File: src/rtl/muldiv_seq_if.sv
// Issue/result bundle between the control unit and the multiply/divide sequencer.
interface muldiv_seq_if #(
  parameter int unsigned WIDTH = 32
);
  logic             start;
  logic [2:0]       op;
  logic [WIDTH-1:0] a;
  logic [WIDTH-1:0] b;
  logic             busy;
  logic             done;
  logic [WIDTH-1:0] hi;
  logic [WIDTH-1:0] lo;

  modport master (output start, op, a, b, input busy, done, hi, lo);
  modport slave  (input start, op, a, b, output busy, done, hi, lo);
endinterface

File: src/rtl/muldiv_seq.sv
// Iterative MULT/MULTU/DIV/DIVU sequencer with HI/LO registers and MTHI/MTLO moves.
module muldiv_seq #(
  parameter int unsigned WIDTH = 32
) (
  input  logic         clk,
  input  logic         rst,
  muldiv_seq_if.slave  bus
);

  localparam int unsigned CW = $clog2(WIDTH);

  typedef enum logic [1:0] {S_IDLE, S_MUL, S_DIV, S_FIX} state_t;
  typedef enum logic [2:0] {
    OP_MULT  = 3'b000,
    OP_MULTU = 3'b001,
    OP_DIV   = 3'b010,
    OP_DIVU  = 3'b011,
    OP_MTHI  = 3'b100,
    OP_MTLO  = 3'b101
  } op_t;

  state_t             r_state, w_state_nxt;
  logic [2*WIDTH-1:0] r_acc, w_acc_nxt;
  logic [WIDTH-1:0]   r_opnd, w_opnd_nxt;
  logic [CW-1:0]      r_cnt, w_cnt_nxt;
  logic               r_neg_q, w_neg_q_nxt;
  logic               r_neg_r, w_neg_r_nxt;
  logic               r_is_div, w_is_div_nxt;
  logic [WIDTH-1:0]   r_hi, w_hi_nxt;
  logic [WIDTH-1:0]   r_lo, w_lo_nxt;
  logic               r_busy, w_busy_nxt;
  logic               r_done, w_done_nxt;

  logic               w_signed;
  logic [WIDTH-1:0]   w_mag_a, w_mag_b;
  logic [WIDTH-1:0]   w_addend;
  logic [WIDTH:0]     w_sum;
  logic [WIDTH:0]     w_trial;
  logic [2*WIDTH-1:0] w_prod;
  logic [WIDTH-1:0]   w_quot, w_rem;

  assign w_signed = (bus.op == OP_MULT) || (bus.op == OP_DIV);
  assign w_mag_a  = (w_signed && bus.a[WIDTH-1]) ? -bus.a : bus.a;
  assign w_mag_b  = (w_signed && bus.b[WIDTH-1]) ? -bus.b : bus.b;

  // MUL: acc = {partial product, remaining multiplier bits}, shifted right each step.
  assign w_addend = r_acc[0] ? r_opnd : '0;
  assign w_sum    = {1'b0, r_acc[2*WIDTH-1:WIDTH]} + {1'b0, w_addend};

  // DIV: acc = {remainder, dividend/quotient}; trial uses the remainder after the left shift.
  assign w_trial  = r_acc[2*WIDTH-1:WIDTH-1] - {1'b0, r_opnd};

  assign w_prod   = r_neg_q ? -r_acc : r_acc;
  assign w_quot   = r_neg_q ? -r_acc[WIDTH-1:0] : r_acc[WIDTH-1:0];
  assign w_rem    = r_neg_r ? -r_acc[2*WIDTH-1:WIDTH] : r_acc[2*WIDTH-1:WIDTH];

  always_comb begin
    w_state_nxt  = r_state;
    w_acc_nxt    = r_acc;
    w_opnd_nxt   = r_opnd;
    w_cnt_nxt    = r_cnt;
    w_neg_q_nxt  = r_neg_q;
    w_neg_r_nxt  = r_neg_r;
    w_is_div_nxt = r_is_div;
    w_hi_nxt     = r_hi;
    w_lo_nxt     = r_lo;
    w_done_nxt   = 1'b0;

    unique case (r_state)
      S_IDLE: begin
        if (bus.start && !r_busy) begin
          case (bus.op)
            OP_MTHI: w_hi_nxt = bus.a;
            OP_MTLO: w_lo_nxt = bus.a;
            OP_MULT, OP_MULTU: begin
              w_state_nxt  = S_MUL;
              w_acc_nxt    = {{WIDTH{1'b0}}, w_mag_b};
              w_opnd_nxt   = w_mag_a;
              w_cnt_nxt    = '0;
              w_neg_q_nxt  = w_signed && (bus.a[WIDTH-1] ^ bus.b[WIDTH-1]);
              w_neg_r_nxt  = 1'b0;
              w_is_div_nxt = 1'b0;
            end
            OP_DIV, OP_DIVU: begin
              w_state_nxt  = S_DIV;
              w_acc_nxt    = {{WIDTH{1'b0}}, w_mag_a};
              w_opnd_nxt   = w_mag_b;
              w_cnt_nxt    = '0;
              // Divide by zero keeps the all-ones quotient; remainder negation restores a.
              w_neg_q_nxt  = w_signed && (bus.a[WIDTH-1] ^ bus.b[WIDTH-1]) && (bus.b != '0);
              w_neg_r_nxt  = w_signed && bus.a[WIDTH-1];
              w_is_div_nxt = 1'b1;
            end
            default: ;
          endcase
        end
      end
      S_MUL: begin
        w_acc_nxt = {w_sum, r_acc[WIDTH-1:1]};
        w_cnt_nxt = r_cnt + CW'(1);
        if (r_cnt == CW'(WIDTH-1)) w_state_nxt = S_FIX;
      end
      S_DIV: begin
        if (!w_trial[WIDTH])
          w_acc_nxt = {w_trial[WIDTH-1:0], r_acc[WIDTH-2:0], 1'b1};
        else
          w_acc_nxt = {r_acc[2*WIDTH-2:0], 1'b0};
        w_cnt_nxt = r_cnt + CW'(1);
        if (r_cnt == CW'(WIDTH-1)) w_state_nxt = S_FIX;
      end
      S_FIX: begin
        if (r_is_div) begin
          w_lo_nxt = w_quot;
          w_hi_nxt = w_rem;
        end else begin
          w_hi_nxt = w_prod[2*WIDTH-1:WIDTH];
          w_lo_nxt = w_prod[WIDTH-1:0];
        end
        w_done_nxt  = 1'b1;
        w_state_nxt = S_IDLE;
      end
      default: w_state_nxt = S_IDLE;
    endcase

    // Busy stays up through the done cycle so a start there is still rejected.
    w_busy_nxt = (w_state_nxt != S_IDLE) || (r_state == S_FIX);
  end

  always_ff @(posedge clk or posedge rst) begin
    if (rst) begin
      r_state  <= S_IDLE;
      r_acc    <= '0;
      r_opnd   <= '0;
      r_cnt    <= '0;
      r_neg_q  <= 1'b0;
      r_neg_r  <= 1'b0;
      r_is_div <= 1'b0;
      r_hi     <= '0;
      r_lo     <= '0;
      r_busy   <= 1'b0;
      r_done   <= 1'b0;
    end else begin
      r_state  <= w_state_nxt;
      r_acc    <= w_acc_nxt;
      r_opnd   <= w_opnd_nxt;
      r_cnt    <= w_cnt_nxt;
      r_neg_q  <= w_neg_q_nxt;
      r_neg_r  <= w_neg_r_nxt;
      r_is_div <= w_is_div_nxt;
      r_hi     <= w_hi_nxt;
      r_lo     <= w_lo_nxt;
      r_busy   <= w_busy_nxt;
      r_done   <= w_done_nxt;
    end
  end

  assign bus.busy = r_busy;
  assign bus.done = r_done;
  assign bus.hi   = r_hi;
  assign bus.lo   = r_lo;

endmodule
File: src/flat_wrapper.sv
// flat-port wrapper written by rule: the top's interface ports become plain ports
module muldiv_seq_flat 
#(
  parameter int unsigned WIDTH = 32
)
  (clk, rst, bus_start, bus_op, bus_a, bus_b, bus_busy, bus_done, bus_hi, bus_lo);
  muldiv_seq_if #(.WIDTH(WIDTH)) bus_i ();
  input  logic clk;
  input  logic rst;
  input wire logic [$bits(bus_i.start)-1:0] bus_start;
  input wire logic [$bits(bus_i.op)-1:0] bus_op;
  input wire logic [$bits(bus_i.a)-1:0] bus_a;
  input wire logic [$bits(bus_i.b)-1:0] bus_b;
  output wire logic [$bits(bus_i.busy)-1:0] bus_busy;
  output wire logic [$bits(bus_i.done)-1:0] bus_done;
  output wire logic [$bits(bus_i.hi)-1:0] bus_hi;
  output wire logic [$bits(bus_i.lo)-1:0] bus_lo;
  assign bus_i.start = bus_start;
  assign bus_i.op = bus_op;
  assign bus_i.a = bus_a;
  assign bus_i.b = bus_b;
  assign bus_busy = bus_i.busy;
  assign bus_done = bus_i.done;
  assign bus_hi = bus_i.hi;
  assign bus_lo = bus_i.lo;
  muldiv_seq #(.WIDTH(WIDTH)) u_core (.clk(clk), .rst(rst), .bus(bus_i));
endmodule
File: config.mk
export PLATFORM = asap7
export DESIGN_NAME = muldiv_seq_flat
export DESIGN_NICKNAME = d
export VERILOG_FILES = /design/src/rtl/muldiv_seq_if.sv /design/src/rtl/muldiv_seq.sv /design/src/flat_wrapper.sv
export SDC_FILE = /design/constraint.sdc
export NUM_CORES = 1
export LEC_CHECK = 0
export BUFFER_PORTS_ARGS = -buffer_cell BUFx4_ASAP7_75t_R
export CAP_MARGIN = 20
export CORE_ASPECT_RATIO = 1.2
export CORE_MARGIN = 2
export CORE_UTILIZATION = 56
export CORNER = BC
export DETAILED_ROUTE_END_ITERATION = 8
export PLACE_DENSITY_LB_ADDON = 0.3
export SYNTH_ARGS = -nofsm -noshare
export SYNTH_HDL_FRONTEND = slang
export SYNTH_SLANG_ARGS = --single-unit
File: constraint.sdc
# times in ps, capacitances in fF
create_clock -name clk -period 451 [get_ports clk]
set_clock_uncertainty 5 [all_clocks]
set_input_delay 22.55 -clock clk [delete_from_list [all_inputs] [get_ports clk]]
set_output_delay 22.55 -clock clk [all_outputs]
set_load 2 [all_outputs]
; Word-level counts from Yosys, hierarchy flattened
; Index checks and enable logic that the tools add are counted.
[word_totals]
regBits = 172
input_bits = 70
elab_cells = 89
[classes]
n_addsub = 8
n_eq_ne = 14
mux = 30
n_bitwise = 1
n_reduce_logical = 25
[ops]
columns = op, n
row1 = $mux 32, 11
row2 = $mux 64, 3
row3 = $pmux 32 s2, 3
row4 = $pmux 64 s3, 1
row5 = $neg 32->32, 4
row6 = $pmux 64 s2, 1
row7 = $neg 64->64, 1
row8 = $add 32x32->33, 1
row9 = $sub 33x32->33, 1
row10 = $reduce_bool 32->1, 1
row11 = $reduce_and 3->1, 5
row12 = $mux 5, 2
row13 = $pmux 5 s2, 1
row14 = $reduce_bool 2->1, 4
row15 = $eq 3x2->1 const B, 2
row16 = $eq 3x3->1 const B, 2
row17 = $ne 2x2->1 const B, 3
row18 = $pmux 1 s2, 3
row19 = $pmux 2 s3, 1
row20 = $reduce_or 2->1, 3
row21 = $add 5x1->5 const B, 1
row22 = $eq 5x5->1 const B, 1
row23 = $logic_and 1x1->1, 5
row24 = $eq 2x2->1 const B, 2
row25 = other kinds (14), 16

; Depth between registers and ports, before layout
; Gate-level depths: netlist of the first run.
[depth]
word_depth = 7
ltp_mapped = 20
depth_no_buf = 14

; Worst setup path after synthesis of the first run
; Ideal clock, no wire load.
[synth_timing]
kind = flip-flop to flip-flop
from = reg u_core.r_acc[0]
to = reg u_core.r_acc[57]
arrival_time_ps = 497.8
required_ps = 431.2
path_slack_ps = -66.6
stages_incl_launch_ff = 21
period_less_slack_ps = 517.6
path_cell_list = DFFASRHQNx1 > BUFx2 > BUFx3 > BUFx2 > BUFx2 > BUFx2 > BUFx2 > BUFx2 > NOR2x1 > FAx1 > NOR3x1 > AO221x1 > NAND3x1 > AOI211x1 > AO221x1 > AO221x1 > AO21x1 > AO21x1 > XOR2x2 > AO22x1 > AO21x1
[synth_between]
elab_chain_cells = 3
[synth_lines]
columns = element, line
row1 = "start, declared", muldiv_seq.sv:23  ; logic [2*WIDTH-1:0] r_acc, w_acc_nxt;
row2 = "start signal, assigned", muldiv_seq.sv:144  ; r_acc <= w_acc_nxt;
row3 = $mux 32, muldiv_seq.sv:47  ; assign w_addend = r_acc[0] ? r_opnd : '0;
row4 = $add 32x32->33, muldiv_seq.sv:48  ; assign w_sum = {1'b0, r_acc[2*WIDTH-1:WIDTH]} + {1'b0, w_addend};
row5 = $pmux 64 s3, muldiv_seq.sv:69  ; unique case (r_state)
; Every way passes these cells.
; A chain may end at the register's enable or synchronous reset.

; Final worst setup path of the first run
[layout_timing]
from = reg u_core.r_acc[0]
to = reg u_core.r_acc[63]
; The elaborated chain is that of the path after synthesis.

==> metrics, run 1 <==
commonest non-fill, non-tap cell in the layout=XNOR2x2; I/O pins=136; Row Count=just under 90; CTS root buf=BUFx8; CTS sink cnt=roughly 170; WL/cell=just under 3 microns; Starting Density=56.9%; Layout area overhead=10.7%; Max Cap Violations=0; fin crit share=88.2%; pin count of the biggest net entering global routing=68; Tmin final=398 ps; Power per Cell Area=approximately 25000 nW/um^2; number of nets with antenna violations after routing=0; Final Slew Violations=0; Final Wtd Congestion=approximately 0.63; post-cts sizing count=0; Core Area=~470 sq um; status=completed; number of diodes=0; vias in the first global route=19300; Place WS=63.1 ps; GRT Overall Usage=between 10% and 20%; Slew HR=a little over an eighth; final setup violation count=0; most frequent cells in the layout=XNOR2x2 (226), AO21x1 (185), DFFASRHQNx1 (172), TIEHIx1 (172), INVx1 (167); LEAKAGE=around 190 nW; Post-synth ARST share=100%; Die X=24.0 microns; Cells after Synth=roughly 2200; #FFs+latches synth=about 170; via count=roughly 22000; crit path launch=u_core.r_acc[0]; hold_ws=about 4 ps; Worst-path clk slew=13 ps; critical register-to-register path startpoint=u_core.r_acc[0]; prevailing post-synth register cell=DFFASRHQNx1; Num CTS Buffers=17; Setup TNS=0 ps; first-pass GRT wire length=between 10000 and 15000 microns; Iteration-0 DRC Markers=about 660; worst skew pair latency=approximately 63 ps; post-synth cell types=42; peak supply drop=11300 uV; first-pass iteration count of the detailed router=4; Die ar.=between 600 and 700 sq um; floorplan die height=28.1 microns; CP max FO=slightly above 60; synthesized area per cell=~0.13 sq um; RSZ-0062 raised after global routing=no; IO buf count=135; YS warnings=1; Startpoint Class=register; total grt overflow=0; share of post-route cells with drive strength above 1=between 40% and 50%; sequential-to-total area share from yosys stat=about a quarter; final hold violations=0; routed wire length=approximately 7600 microns; Worst EP required=approximately 500 ps; HPWL after DPL=5950 microns; post-route setup slack=between 50 and 60 ps; post-synthesis cell area=~270 sq um; Fmax=~2.5 GHz; Hold Path Class=primary input to register; Reg area=between 60 and 70 sq um; WHS Path Cells=5; Filler cells=around 2500; drt drc=0; Multi-input gate area=184 sq um; R2R depth=13; Hold Path Origin=bus_a[27]; routed length on M4=a little over 1000 microns; critical path capture point type=register; H-tree levels=4; final net count=2460; M3 WL=between 3000 and 4000 microns; WS Path Type=register to register; CTS tree=built; wl on M2=2290 microns; worst slew pin tran=approximately 280 ps; CTS max path bufs=2; vias per cell=between 8 and 9; Arrival @ worst endpoint=about 440 ps
[timing repair]
item                                   CTS  global route
setup buffers                            0             0
endpoints found under the hold margin   92             0
hold buffers                            40             0
[metrics by stage]
step / util [%] / area (sq um) / instances / total power, mW
2_1_floorplan: - / 278 / 2325 / 6.06
3_3_place_gp: 60.6 / 288 / 2504 / 6.71
3_5_place_dp: 60.7 / 288 / 2505 / 6.76
4_1_cts: 63.0 / 299 / 2577 / 7.45
5_1_grt: 63.0 / 299 / 2577 / 7.70
6_report: 63.0 / 299 / 2577 / 7.50
[cell families after synthesis]
group	after synthesis	synth area share, %
AO/OA/AOI/OAI	684	29.0
XOR/XNOR	253	15.0
adder cells (fa/ha/maj)	33	1.66
buffers and inverters	350	7.63
flip-flops	172	24.1
other	1	0.0162
AND/OR/NAND/NOR	661	22.5
[worst paths after layout]
kind,to,slack [ps]
setup / recovery,u_core.r_acc[63],53
hold / removal,u_core.bus.hi[27],4
setup reg to reg,u_core.r_acc[63],53
hold reg to reg,u_core.r_cnt[3],37
max in group asynchronous,u_core.r_acc[33],337
min in group asynchronous,u_core.r_acc[59],11
[cells in the mapped netlist, drive strengths merged (12+ instances only)]
cell type | count | share of area, %
XNOR2 | 226 | 13
OR4 | 18 | 0.68
MAJ | 31 | 1.5
XOR2 | 27 | 1.6
AOI211 | 15 | 0.97
OA211 | 141 | 6.1
AND5 | 17 | 0.80
NAND2 | 141 | 4.6
OR3 | 77 | 2.5
INV | 170 | 2.8
AND2 | 159 | 5.1
AND3 | 55 | 1.8
OAI21 | 28 | 1.2
OR2 | 57 | 1.8
NOR2 | 72 | 2.3
OA21 | 107 | 4.0
AO21 | 185 | 6.0
DFFASRHQN | 172 | 24
NOR3 | 13 | 0.77
OA22 | 26 | 1.4
AOI21 | 96 | 4.1
OA222 | 12 | 0.78
BUF | 180 | 4.9
AO221 | 29 | 1.6
AND4 | 41 | 1.5
[routing by layer]
layer / vias to the layer above / global-route usage (%) / share of wire, %
M7: - / 0 / 0
M6: 0 / 0 / 0
M5: 4 / 3.96 / 4.4
M4: 232 / 3.33 / 13
M3: 1931 / 28.9 / 52
M2: 12300 / 27.1 / 30
M1: 7807 / - / -
[sequential cells by signal, indices dropped and copies added (netlist names)]
register	flops
u_core.r_acc	64
u_core.bus.hi	32
u_core.bus.lo	32
u_core.r_opnd	32
u_core.r_cnt	5
u_core.r_state	2
u_core.bus.busy	1
u_core.bus.done	1
u_core.r_is_div	1
u_core.r_neg_q	1
u_core.r_neg_r	1
[cell type report]
type | instances | share of cell area [%]
repair buffers | 224 | 7.19
flip-flops and latches | 172 | 21.8
clock inverters | 12 | 0.687
inverters | 170 | 2.51
clock buffers | 20 | 1.97
multi-input cells | 1631 | 61.6
tie cells | 172 | 2.52
well taps | 176 | 1.72
[report_power, final]
part	total (mW)	internal [mW]	switching, mW	leakage, nW
combinational	5.37	2.94	2.43	160
sequential	1.46	1.00	0.461	20.1
clock	0.674	0.393	0.281	6.86
[critical path: stages, from the launching register on]
cell,delay (ps)
DFFASRHQNx1,64
BUFx6f,42
BUFx3,40
OAI21x1,16
AND4x1,31
NAND2x1,16
OR3x1,22
OA33x2,31
NAND2x1,12
AND3x1,20
AOI211x1,11
OA222x2,27
OA21x2,18
AOI22x1,11
Note: power is estimated with default switching activity, not from simulation.
==> run 2, diff against run 1 <==
Settings changed: ABC_AREA set to 1, CORE_UTILIZATION 56 to 57.
==> run 2 against run 1 <==
Effect of this change:
- critical path depth fell by 5
- clock-buffer cell count rose by 2
- combinational power rose by 34%
- setup slack got worse by 14 ps
- die area rose by 17%
- cell area rose by 21%
- power rose by 26%
- utilization rose by 0.094 points
- cell count rose by 31%
- sequential power rose by 5%
- flip-flop and latch count did not move
- critical endpoint is now u_core.r_acc[12]
==> metrics, run 2 <==
status=completed; YS warnings=1 (unchanged); number of flip-flops in the largest register=64 (unchanged); hold_ws=0.315 ps (-3.78 ps); Layout area overhead=9.38%; via count=27000 (+21%); routed length on M4=1210 microns (+19%); Top reg by flops=u_core.r_acc; final setup violation count=0 (unchanged); worst slew pin tran=259 ps (-18.7 ps); Worst EP required=495 ps (+5 ps); Reg2Reg Setup Slack=39 ps (-14 ps); GRT Overall Usage=14.4% (+1.3 points); Post-CTS Setup Inserts=0 (unchanged); wl on M2=2930 microns (+28%); CTS root buf=BUFx8; drt drc=0 (unchanged); number of nets with antenna violations after routing=0 (unchanged); pin count of the biggest net entering global routing=72 (+5.9%); synthesized area per cell=0.115 sq um (-8.5%); routed wire length=9710 microns (+27%); post-synth cell types=45 (+7.1%); fin crit share=91.4% (+3.2 points); CTS tree=built; hold buffers post-CTS=57 (+43%); peak supply drop=10400 uV (-8.0%); prevailing post-synth register cell=DFFASRHQNx1; Commonest cells post-synth=INVx1 (426), NAND2x1 (358), NOR2x1 (339), OAI21x1 (279), AOI21x1 (253); Worst Hold Path EP=u_core.bus.hi[4]; first-pass iteration count of the detailed router=4 (unchanged); WL/cell=2.88 microns (-3.0%); post-synthesis cell area=331 sq um (+23%); Place WS=80.6 ps (+17.4 ps); FF-to-FF End=u_core.r_acc[12]; Hold Path Origin=bus_a[4]; Power per Cell Area=26000 nW/um^2 (+3.6%); CP max FO=71 (+15%); Setup TNS=0 ps (unchanged); CTS max path bufs=2 (unchanged); H-tree levels=4 (unchanged); Worst-path clk slew=14 ps (about the same); Yosys top cell area share=19.7% (-4.5 points); ranking of synthesized cells by area=DFFASRHQNx1 (20%), OAI21x1 (9.8%), NAND2x1 (9.5%); sequential-to-total area share from yosys stat=19.7% (-4.5 points); WHS Path Cells=5 (unchanged); Row Count=97 (+10%); Startpoint Class=register; critical path capture point type=register; number of diodes=0 (unchanged); Slew HR=19.1% (+5.8 points); Hold Path Class=primary input to register; IO buf count=135 (unchanged); Tmin final=412 ps (+14.3 ps); R2R depth=8 (-5); floorplan die height=30.4 microns (+8.4%); Post-synth ARST share=100% (unchanged); most frequent cells in the layout=INVx1 (423), NAND2x1 (358), NOR2x1 (338); Starting Density=57.7% (+0.78 points); post-cts sizing count=0 (unchanged); Fmax=2.43 GHz (-3.5%); #FFs+latches synth=172 (unchanged); Die ar.=791 sq um (+17%); Cells after Synth=2887 (+34%); critical register-to-register path startpoint=u_core.r_state[0]; I/O pins=136 (unchanged); Arrival @ worst endpoint=457 ps (+19 ps); Final Wtd Congestion=0.656 (+3.5%); total grt overflow=0 (unchanged); Final Slew Violations=0 (unchanged); CTS sink cnt=172 (unchanged); vias per cell=8.00 (-7.4%); most numerous cell in the Yosys netlist=INVx1; HPWL after DPL=8080 microns (+36%); post-route setup slack=38.9 ps (-14.3 ps); Post-Layout Cell Count=3378 (+31%); final net count=3243 (+32%); dominant cell type by area after synthesis=DFFASRHQNx1; M3 WL=5010 microns (+25%); Max Cap Violations=0 (unchanged); Num CTS Buffers=17 (unchanged); RSZ-0062 raised after global routing=no; worst skew pair latency=73 ps (+10 ps); vias in the first global route=24000 (+24%); first-pass GRT wire length=14100 microns (+26%); share of post-route cells with drive strength above 1=24.2% (-20 points); Die X=26.0 microns (+8.1%); Core Area=574 sq um (+21%); WS Path Type=register to register; commonest non-fill, non-tap cell in the layout=INVx1; Iteration-0 DRC Markers=545 (-18%); placed cell count=3282 (+31%); final core occ=63.1% (+0.094 points); LEAKAGE=206 nW (+10%); final hold violations=0 (unchanged)
run 2: cell count changes after synthesis, sizes merged, moves of 157 or more:
| cell | before | now |
|---|---|---|
| NOR2 | 72 | 347 |
| INV | 170 | 437 |
| OAI21 | 28 | 279 |
| NAND2 | 141 | 378 |
| XNOR2 | 226 | 42 |
| AOI21 | 96 | 253 |
run 2: through the flow:
stage	power, mW	instance area, sq um
3_5_place_dp	8.56	349
6_report	9.42	362
5_1_grt	9.65	362
3_3_place_gp	8.49	349
2_1_floorplan	7.71	339
4_1_cts	9.30	362
run 2: worst max path at each step:
stage                                  from                to  slack [ps]  cells past startpoint
final                     u_core.r_state[0]  u_core.r_acc[12]          39                      8
after global routing       u_core.r_opnd[0]  u_core.r_acc[58]          58                     14
after CTS                  u_core.r_opnd[0]  u_core.r_acc[58]          75                     14
after detailed placement   u_core.r_opnd[0]  u_core.r_acc[60]          81                     14
after global placement     u_core.r_opnd[0]  u_core.r_acc[59]          86                     14
after floorplan                         rst   u_core.bus.busy         100                      1
run 2: final cells by class:
cell class | count | area (sq um)
flip-flops and latches | 172 | 65.2
well taps | 194 | 5.66
repair buffers | 235 | 22.1
multi-input cells | 2136 | 234
inverters | 437 | 19.4
tie cells | 172 | 7.52
fillers | 3049 | 212
clock buffers | 22 | 6.30
clock inverters | 10 | 2.35
run 2: metal layers:
metal  global-route usage (%)  vias to the layer above  share of wire (%)
M4                       4.00                      284                 12
M2                       29.0                    14800                 30
M1                          -                     9720                  -
M5                       5.41                        2                5.9
M6                          0                        0              0.010
M7                          0                        -                  0
M3                       31.3                     2176                 52
run 2: power breakdown:
part / internal (mW) / switching (mW)
Sequential: 1.00 / 0.525
Combinational: 2.96 / 4.22
Clock: 0.421 / 0.288
run 2: logic make-up after synthesis:
kind of cell | share of synthesized area [%]
flip-flops | 19.7
AND/OR/NAND/NOR | 29.9
buffers and inverters | 9.72
XOR/XNOR | 10.3
AO/OA/AOI/OAI | 30.2
other | 0.0132
adder cells (fa/ha/maj) | 0.163
run 2: worst max-delay path: stages (launching register included):
cell and delay [ps]:
DFFASRHQNx1 74, INVx1 22, OR4x1 41, INVx1 19
AO221x1 32, NOR2x2 29, BUFx6f 30, AND2x2 52
AOI21x1 10
==> run 3, diff against run 2 <==
Settings changed: CORE_UTILIZATION 57 to 63.
Clock period 451 ps to 460 ps, I/O delays scaled along.
==> run 3 against run 2 <==
Effect of this change:
- combinational power decreased by 2%
- cell area increased by 0.18%
- non-clock buffer count increased by 4
- wire length increased by 0.18%
- maximum frequency increased by 2.6%
- power decreased by 1.7%
- global-route usage increased by 1.4 points
- first-iteration DRC count increased by 10%
- sequential share of layout area about the same
- largest cell class unchanged
- highest routed layer is now M5
==> metrics, run 3 (synthesis results as in run 2) <==
status=completed; total grt overflow=0 (unchanged); Pwr Total=9.26 mW (-1.7%); Top reg by flops=u_core.r_acc; Arrival @ worst endpoint=443 ps (-14 ps); I/O pins=136 (unchanged); number of flip-flops in the largest register=64 (unchanged); Max Cap Violations=0 (unchanged); Starting Density=64.0% (+6.3 points); Filler cells=2694 (-12%); CTS max path bufs=2 (unchanged); Layout area overhead=9.58%; GRT Overall Usage=15.8% (+1.4 points); Power per Cell Area=25500 nW/um^2 (-1.9%); HPWL after DPL=8060 microns (-0.20%); Worst EP required=501 ps (+6 ps); CTS tree=built; via count=26900 (-0.41%); slowest stage cell, crit path=DFFASRHQNx1; buffers and inverters on the worst path=1 (-2); CP top delay family=simple AND/OR/NAND/NOR gates; Slew HR=37.8% (+19 points); RSZ-0062 raised after global routing=no; Core Area=518 sq um (-9.8%); Final Slew Violations=0 (unchanged); Row Count=92 (-5.2%); CP max FO=25 (-65%); Iteration-0 DRC Markers=602 (+10%); routed wire length=9730 microns (+0.18%); LEAKAGE=206 nW (-0.21%); drt drc=0 (unchanged); Num CTS Buffers=17 (unchanged); most frequent cells in the layout=INVx1 (423), NAND2x1 (358), NOR2x1 (338); pin count of the biggest net entering global routing=66 (-8.3%); hold buffers post-CTS=68 (+19%); vias per cell=7.98 (-0.24%); IO buf count=135 (unchanged); WS Path Type=register to register; CTS sink cnt=172 (unchanged); Die ar.=726 sq um (-8.2%); WL/cell=2.89 microns (+0.35%); final net count=3247 (+0.12%); most frequent CP cell=NAND2x1; worst skew pair latency=67 ps (-5 ps); Fmax=2.49 GHz (+2.6%); Worst-path clk slew=12 ps (-2 ps); H-tree levels=4 (unchanged); critical path, cell by cell=NAND2x1 -> INVx1 -> FAx1 -> OAI21x1 -> AOI21x1 -> NAND2x1 -> AOI21x1 -> OAI21x1 -> NAND3x2 -> NAND2x2 -> NAND2x1 -> AOI21x1 -> NAND2x1; Tmin final=402 ps (-10.5 ps); post-cts sizing count=0 (unchanged); Final Wtd Congestion=0.652 (-0.55%); final setup violation count=0 (unchanged); number of nets with antenna violations after routing=0 (unchanged); CTS root buf=BUFx8; fin crit share=87.3% (-4.1 points); Startpoint Class=register; vias in the first global route=24100 (+0.31%); Setup TNS=0 ps (unchanged); Hold Path Class=primary input to register; floorplan die height=29.1 microns (-4.2%); share of post-route cells with drive strength above 1=24.2% (+0.095 points); Die X=24.9 microns (-4.1%); Post-CTS Setup Inserts=0 (unchanged); commonest non-fill, non-tap cell in the layout=INVx1; first-pass iteration count of the detailed router=4 (unchanged); final hold violations=0 (unchanged); first-pass GRT wire length=14200 microns (+0.54%); peak supply drop=9470 uV (-9.2%); number of diodes=0 (unchanged); worst slew pin tran=199 ps (-59.9 ps); Worst path max stage delay=71 ps (-3 ps); critical path capture point type=register
run 3: changes by cell type in the layout (fill, tap and decap cells not counted), moves of 2 or more:
cell and delta:
BUFx2 +4, BUFx3 +5, BUFx6f -4, BUFx8 -3, CKINVDCx6p67 +2, CKINVDCx8 +3
INVx3 -2
run 3: area by class of cell:
type	instances	area, sq um	area share (%)
Tap cell	184	5.37	1.48
Multi-Input combinational cell	2136	234	64.4
Inverter	437	19.4	5.34
Clock inverter	14	4.23	1.16
Clock buffer	18	5.54	1.53
Timing Repair Buffer	239	21.9	6.03
Tie cell	172	7.52	2.07
Sequential cell	172	65.2	18.0
run 3: through the flow:
stage	hold slack (ps)	util [%]	cells	cell area, sq um	setup WS [ps]
after detailed placement	33.2	67.3	3272	348	76.2
after global placement	33.4	67.3	3272	348	86.8
final	4.20	70.1	3372	363	58.4
after global routing	1.94	70.1	3372	363	48.2
after floorplan	22.6	-	3058	339	108
after CTS	0.0409	70.1	3372	363	70.7
run 3: report_power, final:
group / leakage (nW) / switching (mW) / internal [mW]
sequential: 19.9 / 0.521 / 0.986
clock: 7.20 / 0.313 / 0.382
combinational: 178 / 4.16 / 2.90
run 3: tightest hold or removal path: stages:
cell    delay, ps
BUFx2          11
BUFx4          20
AO21x1         16
AO21x1         14
run 3: path summary, 6_finish.rpt:
check | depth (start not counted) | to | slack (ps) | from
min in group asynchronous | 5 | u_core.bus.lo[10] | 13 | rst
max reg2reg | 13 | u_core.r_acc[60] | 58 | u_core.r_acc[31]
min | 4 | u_core.r_opnd[0] | 4 | bus_b[0]
min reg2reg | 1 | u_core.bus.lo[5] | 33 | u_core.bus.lo[5]
max in group asynchronous | 5 | u_core.r_acc[57] | 374 | rst
max | 13 | u_core.r_acc[60] | 58 | u_core.r_acc[31]
run 3: routing by layer:
metal | global-route usage, % | up-vias | wire, microns
M4 | 4.47 | 319 | 1240
M5 | 7.04 | 0 | 672
M3 | 34.4 | 2269 | 5110
M7 | 0 | - | 0
M1 | - | 9728 | -
M2 | 30.6 | 14600 | 2710
M6 | 0 | 0 | 0
